--- config.mk ---
export PLATFORM = asap7
export DESIGN_NAME = hb_decim_ctrl
export DESIGN_NICKNAME = d
export VERILOG_FILES = /design/src/rtl/hb_decim_pkg.sv /design/src/rtl/hb_decim_ctrl.sv
export SDC_FILE = /design/constraint.sdc
export NUM_CORES = 1
export LEC_CHECK = 0
export BUFFER_PORTS_ARGS = -buffer_cell BUFx2_ASAP7_75t_R
export CAP_MARGIN = 20
export CORE_MARGIN = 1.5
export CORE_UTILIZATION = 56
export CORNER = BC
export CTS_BUF_LIST = BUFx16f_ASAP7_75t_R
export CTS_CLUSTER_DIAMETER = 25
export CTS_CLUSTER_SIZE = 24
export DETAILED_ROUTE_END_ITERATION = 8
export GPL_TIMING_DRIVEN = 0
export HOLD_SLACK_MARGIN = 5.0
export PLACE_DENSITY = 0.89
export SLEW_MARGIN = 15
export SYNTH_ARGS = -nofsm -noshare
export SYNTH_HDL_FRONTEND = slang
export SYNTH_SLANG_ARGS = --single-unit
--- constraint.sdc ---
# times in ps, capacitances in fF
create_clock -name i_clock -period 485 [get_ports i_clock]
set_clock_uncertainty 10 [all_clocks]
set_input_delay 72.75 -clock i_clock [delete_from_list [all_inputs] [get_ports i_clock]]
set_output_delay 72.75 -clock i_clock [all_outputs]
set_load 2 [all_outputs]
--- src/rtl/hb_decim_pkg.sv ---
// Shared types and helpers for the halfband decimator cascade controller.
package hb_decim_pkg;

  localparam int MAX_STAGES = 3;

  typedef enum logic [1:0] {
    FLUSH  = 2'd0,
    SETTLE = 2'd1,
    RUN    = 2'd2
  } state_t;

  // Thermometer code: rate r enables the first r halfband stages.
  function automatic logic [MAX_STAGES-1:0] rate_to_stage_en(input logic [1:0] rate);
    logic [MAX_STAGES-1:0] en;
    case (rate)
      2'd0:    en = 3'b000;
      2'd1:    en = 3'b001;
      2'd2:    en = 3'b011;
      default: en = 3'b111;
    endcase
    return en;
  endfunction

endpackage

--- src/rtl/hb_decim_ctrl.sv ---
// Rate-change sequencer for a halfband cascade: flush, discard settling samples, then pass data.
// Output data/valid lag the cascade by one cycle; drops input strobes while flushing.
module hb_decim_ctrl
  import hb_decim_pkg::*;
#(
  parameter int WIDTH          = 16,
  parameter int FLUSH_CYCLES   = 4,
  parameter int SETTLE_SAMPLES = 16
) (
  input  logic                  i_clock,
  input  logic                  i_reset,
  input  logic [1:0]            i_rate_sel,
  input  logic                  i_rate_load,
  input  logic                  i_valid,
  output logic                  o_chain_in_valid,
  output logic                  o_chain_reset,
  output logic [MAX_STAGES-1:0] o_stage_en,
  input  logic [WIDTH-1:0]      i_chain_inph,
  input  logic [WIDTH-1:0]      i_chain_quad,
  input  logic                  i_chain_valid,
  output logic [WIDTH-1:0]      o_inph_data,
  output logic [WIDTH-1:0]      o_quad_data,
  output logic                  o_valid,
  output logic                  o_busy,
  output logic                  o_rate_ack,
  output logic [15:0]           o_drop_count
);

  localparam int FLUSH_LAST  = (FLUSH_CYCLES > 1) ? FLUSH_CYCLES - 1 : 0;
  localparam int FCW         = (FLUSH_CYCLES > 2) ? $clog2(FLUSH_CYCLES) : 1;
  localparam int SETTLE_LAST = (SETTLE_SAMPLES > 1) ? SETTLE_SAMPLES - 1 : 0;
  localparam int SCW         = (SETTLE_SAMPLES > 2) ? $clog2(SETTLE_SAMPLES) : 1;

  state_t            r_state;
  state_t            w_next;
  logic [FCW-1:0]    r_flush_cnt;
  logic [SCW-1:0]    r_settle_cnt;
  logic [1:0]        r_rate;
  logic              r_valid;
  logic [WIDTH-1:0]  r_inph;
  logic [WIDTH-1:0]  r_quad;
  logic              r_rate_ack;
  logic [15:0]       r_drop_cnt;
  logic              w_flush_done;
  logic              w_settle_done;

  assign w_flush_done  = (r_flush_cnt == FCW'(FLUSH_LAST));
  // With no settling samples requested, SETTLE lasts exactly one cycle.
  assign w_settle_done = (SETTLE_SAMPLES == 0) ||
                         (i_chain_valid && (r_settle_cnt == SCW'(SETTLE_LAST)));

  always_ff @(posedge i_clock) begin
    if (i_reset) begin
      r_state <= FLUSH;
    end else begin
      r_state <= w_next;
    end
  end

  always_comb begin
    w_next = r_state;
    if (i_rate_load) begin
      w_next = FLUSH;
    end else begin
      case (r_state)
        FLUSH:   if (w_flush_done)  w_next = SETTLE;
        SETTLE:  if (w_settle_done) w_next = RUN;
        RUN:     w_next = RUN;
        default: w_next = FLUSH;
      endcase
    end
  end

  always_ff @(posedge i_clock) begin
    if (i_reset) begin
      r_flush_cnt  <= '0;
      r_settle_cnt <= '0;
    end else begin
      if (r_state == FLUSH && w_next == FLUSH && !i_rate_load) begin
        r_flush_cnt <= r_flush_cnt + 1'b1;
      end else begin
        r_flush_cnt <= '0;
      end

      if (r_state != SETTLE || w_next != SETTLE) begin
        r_settle_cnt <= '0;
      end else if (i_chain_valid) begin
        r_settle_cnt <= r_settle_cnt + 1'b1;
      end
    end
  end

  always_ff @(posedge i_clock) begin
    if (i_reset) begin
      r_rate     <= 2'd0;
      r_rate_ack <= 1'b0;
      r_drop_cnt <= 16'd0;
    end else begin
      if (i_rate_load) begin
        r_rate <= i_rate_sel;
      end
      r_rate_ack <= (r_state == SETTLE) && (w_next == RUN);
      if (r_state == FLUSH && i_valid && r_drop_cnt != 16'hFFFF) begin
        r_drop_cnt <= r_drop_cnt + 16'd1;
      end
    end
  end

  // A cascade sample arriving alongside a reload belongs to the old rate.
  always_ff @(posedge i_clock) begin
    if (i_reset) begin
      r_valid <= 1'b0;
      r_inph  <= '0;
      r_quad  <= '0;
    end else begin
      r_valid <= (r_state == RUN) && i_chain_valid && !i_rate_load;
      if ((r_state == RUN) && i_chain_valid && !i_rate_load) begin
        r_inph <= i_chain_inph;
        r_quad <= i_chain_quad;
      end
    end
  end

  assign o_chain_in_valid = i_valid && (r_state != FLUSH);
  assign o_chain_reset    = i_reset || (r_state == FLUSH);
  assign o_stage_en       = rate_to_stage_en(r_rate);
  assign o_inph_data      = r_inph;
  assign o_quad_data      = r_quad;
  assign o_valid          = r_valid;
  assign o_busy           = (r_state != RUN);
  assign o_rate_ack       = r_rate_ack;
  assign o_drop_count     = r_drop_cnt;

endmodule

# Word level (Yosys, flattened, before mapping)
# Cells that the tools add are included.
# W data, S select, Z words.
# totals
wordCells	47
out_inout_bits	56
ff_bits	60
input_bits	39
# op_classes
reduce_logical	18
addsub	3
eq_ne	11
bitwise_logic	1
muxes	5
# ops
operator	n
$add A16 B1 Y16 const B	1
$ne A16 B16 Y1 const B	1
$logic_and A1 B1 Y1	9
$pmux W3 S3	1
$eq A2 B2 Y1 const B	4
$logic_not A2 Y1	3
$mux W2	3
$pmux W2 S3	1
$add A4 B1 Y4 const B	1
$eq A2 B1 Y1 const B	2
$eq A4 B4 Y1 const B	1
$ne A2 B1 Y1 const B	2
$reduce_or A2 Y1	2
$add A2 B1 Y2 const B	1
$logic_or A1 B1 Y1	2
$ne A2 B2 Y1 const B	1
$reduce_bool A2 Y1	1
$logic_not A1 Y1	1
$not A1 Y1	1

# Longest topological paths before layout
# logic_depth
word_depth	10
mapped_depth	7
mapped_depth_nobuf	5

# Worst setup path before layout
# No wires, ideal clock.
# synth_timing
path_type	input -> register
startpoint	in i_valid
endpoint	reg r_drop_cnt[13], in the netlist o_drop_count[13]
setup_time_ps	15.2
n_path_buf	1
arrival_time_ps	196.8
t_required_ps	459.8
cell_stages	6
path_slack_ps	263.0
cell_sequence	NAND3x2 OR5x1 BUFx3 OR4x1 NAND2x1 AND3x2
# synth_between
elab_chain_len	2
# synth_lines
item	line_no	rtl
from (decl)	hb_decim_ctrl.sv:14	input logic i_valid,
$logic_and A1 B1 Y1 (2 in series)	hb_decim_ctrl.sv:103	if (r_state == FLUSH && i_valid && r_drop_cnt != 16'hFFFF) begin
to (signal assigned)	hb_decim_ctrl.sv:104	r_drop_cnt <= r_drop_cnt + 16'd1;
to (decl)	hb_decim_ctrl.sv:43	logic [15:0] r_drop_cnt;
# No other way between the ends.
# A chain may end at the register's enable or synchronous reset.

# Worst setup path in the final report
# layout_timing
startpoint	reg r_state[1]
endpoint	out o_chain_in_valid
# layout_between
elab_chain_len	2
# layout_lines
item	line_no	rtl
from (decl)	hb_decim_ctrl.sv:34	state_t r_state;
from (signal assigned)	hb_decim_ctrl.sv:56	r_state <= w_next;
$reduce_bool A2 Y1	hb_decim_ctrl.sv:124	assign o_chain_in_valid = i_valid && (r_state != FLUSH);
$logic_and A1 B1 Y1	hb_decim_ctrl.sv:124	
to (decl)	hb_decim_ctrl.sv:15	output logic o_chain_in_valid,
# No other way between the ends.

==> flow_summary.toml <==
[run_status]
outcome = "complete, no violations"

[setup_path]
reg2reg_to = "o_drop_count[13]"
path_max_fanout = 7
r2r_setup_slack_ps = 264
rr_worst_depth = 6
crit_path_top_delay_cell = "DFFHQNx1"
slowest_delay_ps = 56
crit_required_ps = 402
path_class = "reg -> out"
timing.critical_path.from = "r_state[1]"
reg2reg_from = "o_drop_count[0]"
path_cells = "INVx1 -> OA21x2 -> BUFx2"
arrival_ps = 149
end_kind = "output pin"
worst_setup_path_start_kind = "register"

[sta]
fin_crit_ps = 231.6
rsz0062_at_grt = "false"
fmax_ghz = 4.318
tns_ps = 0
period_share_pct = 47.75
slew_viol_final = 0
maxSlewHeadroom_pct = 83.57
worst_pin_slew_ps = 52.59
setup_viol = 0
report.final.hold_viol_count = 0

[synthesis]
ys.flop_type = "DFFHQNx1"
synthCells = 294
synth_area_um2 = 37.25
yosysWarnings = 1
syn-num-nets = 333
synthDistinctLibCells = 25
ys_seq_area_share_pct = 46.97
async_reset_ff_share_pct = 0
ys_ff_latch = 60
syn_area_per_cell_um2 = 0.1267

[place]
dp_hpwl_um = 623.5
port_buffers = 94
gp_congestion = 0.5141
place_area_um2 = 45.80

[grt]
grt_usage_pct = 7.827
grt_pass1_wl_mm = 1.253
m3_usage_pct = 14.83
grt_start_max_net_pins = 11
overflow = 0
grt_pass1_vias = 2737
top_usage_layer = "M2"
m4_usage_pct = 2.727
grt_use_m2_pct = 16.74

[clocking]
cts-root-buf = "BUFx16f"
worstSkewPairLatency_ps = 36
cts_tree = "done"
ctsResizeCount = 0
postCtsSetupRepairBufs = 0
holdBufCountCts = 0
clk_pin_slew_ps = 8
htreeDepth = 3
cts_sinks = 60
cts_buffers = 9
clockBufferDepth = 2

[power_and_ir_drop]
power.share.sequential_pct = 39.2
pwr-share-comb_pct = 3.8
netSwitchingFraction_pct = 20.22
intPower_uw = 390.4
clock_power_share_pct = 57.0
leakage_nw = 32.41
p_per_area_mw_per_mm2 = 9918
irDropWorstVdd_uv = 4848
power.switching_uw = 98.93

[floorplanning]
std_cell_rows = 29
initial_core_util_pct = 58.74
die_w_um = 11.16
core_area_um2 = 63.42
die_h_um = 11.16
io_pins = 95
dieArea_um2 = 124.5

[cells_and_area]
area_delta_synth_final_pct = 32.45
nFillCells = 334
n_antenna_cell = 0
final_cell_area_um2 = 49.34
final_cell_mix = "BUFx2, DFFHQNx1, INVx1"
fin_nets = 438
final_layout_size_suffix_gt1_share_pct = 43.32
final_common_cell = "BUFx2"

[worst_hold_path]
hold_end = "o_drop_count[15]"
worstHoldPathType = "reg -> reg"
worstHoldStart = "o_drop_count[15]"
min_path_cells = 1

[drt]
drt_drc_violations_left = 0
ant_nets = 0
drt-wirelength-per-cell_um = 1.706
via_per_inst = 6.143
drtIter0Drc = 43
wl_um = 788
num_vias = 2838
firstDrtPassIters = 3

[job]
drv_cap = 0
==> critical path: cells and delay by family (launching register included) <==
family	cells	cell delay (ps)
DFF	1	56
AOI/OAI and AO/OA	1	21
buffers and inverters	2	34
==> final cells by class <==
type | instances | area, um^2 | area share (%)
flip-flops and latches | 60 | 17.50 | 35.46
multi-input cells | 161 | 16.02 | 32.48
repair buffers | 94 | 6.853 | 13.89
clock buffers | 10 | 3.208 | 6.501
inverters | 57 | 2.493 | 5.053
well taps | 58 | 1.691 | 3.428
plain buffers | 16 | 1.239 | 2.512
clock inverters | 6 | 0.3353 | 0.6797
==> worst max-delay path by stage <==
stage | endpoint | cells after the start
after floorplan | o_drop_count[13] | 6
after global placement | o_drop_count[13] | 7
after detailed placement | o_drop_count[13] | 7
after CTS | o_chain_in_valid | 3
after global routing | o_chain_in_valid | 3
final | o_chain_in_valid | 3
==> cell usage after synthesis (all sizes together), types with 3 or more instances <==
cell type   n  area, um^2
AND3       18       1.618
AO21       10      0.8748
AOI21       3      0.3499
BUF        16       1.239
DFFHQN     60       17.50
INV        57       2.493
NAND2      51       4.461
NOR2        5      0.4374
OA211      35       4.082
OAI21       4      0.4666
OR2         4      0.3791
OR3        15       1.356
OR4         5      0.5103
==> sequential cells by signal (all words and copies together), names as in the netlist <==
name          flops
r_settle_cnt      4
o_inph_data      16
o_quad_data      16
r_flush_cnt       2
o_drop_count     16
o_valid           1
r_rate            2
o_rate_ack        1
r_state           2
==> stage by stage <==
step	hold slack [ps]	power, mW	utilization (%)	setup slack, ps	std cells
after floorplan	26.53	0.2044	-	263.0	294
after global placement	29.41	0.2141	72.21	242.3	446
after detailed placement	29.84	0.2144	72.21	240.1	446
after CTS	30.07	0.4906	77.79	253.2	462
after global routing	31.59	0.4983	77.79	250.7	462
final	29.28	0.4893	77.79	253.4	462
==> cell families (layout without fill, tap and decap cells) <==
group,after synthesis,after routing,synth area share (%)
buffers and inverters,73,183,10.02
XOR/XNOR,2,2,0.8611
AND/OR/NAND/NOR,106,106,26.38
flip-flops,60,60,46.97
AO/OA/AOI/OAI,53,53,15.77
==> metal layers <==
metal / up-vias / routed length (um)
M1: 1164 / -
M2: 1426 / 304
M3: 193 / 354
M4: 55 / 76
M5: 0 / 51
M6: 0 / 0
M7: - / 0
==> power by group through the flow <==
stage | combinational, mW | sequential [mW] | clock [mW]
3_3_place_gp | 0.0184 | 0.196 | 0
3_5_place_dp | 0.0186 | 0.196 | 0
4_1_cts | 0.0187 | 0.192 | 0.280
6_report | 0.0186 | 0.192 | 0.279
2_1_floorplan | 0.00894 | 0.195 | 0
5_1_grt | 0.0195 | 0.192 | 0.287
No activity file was read; power rests on OpenSTA's default activity.
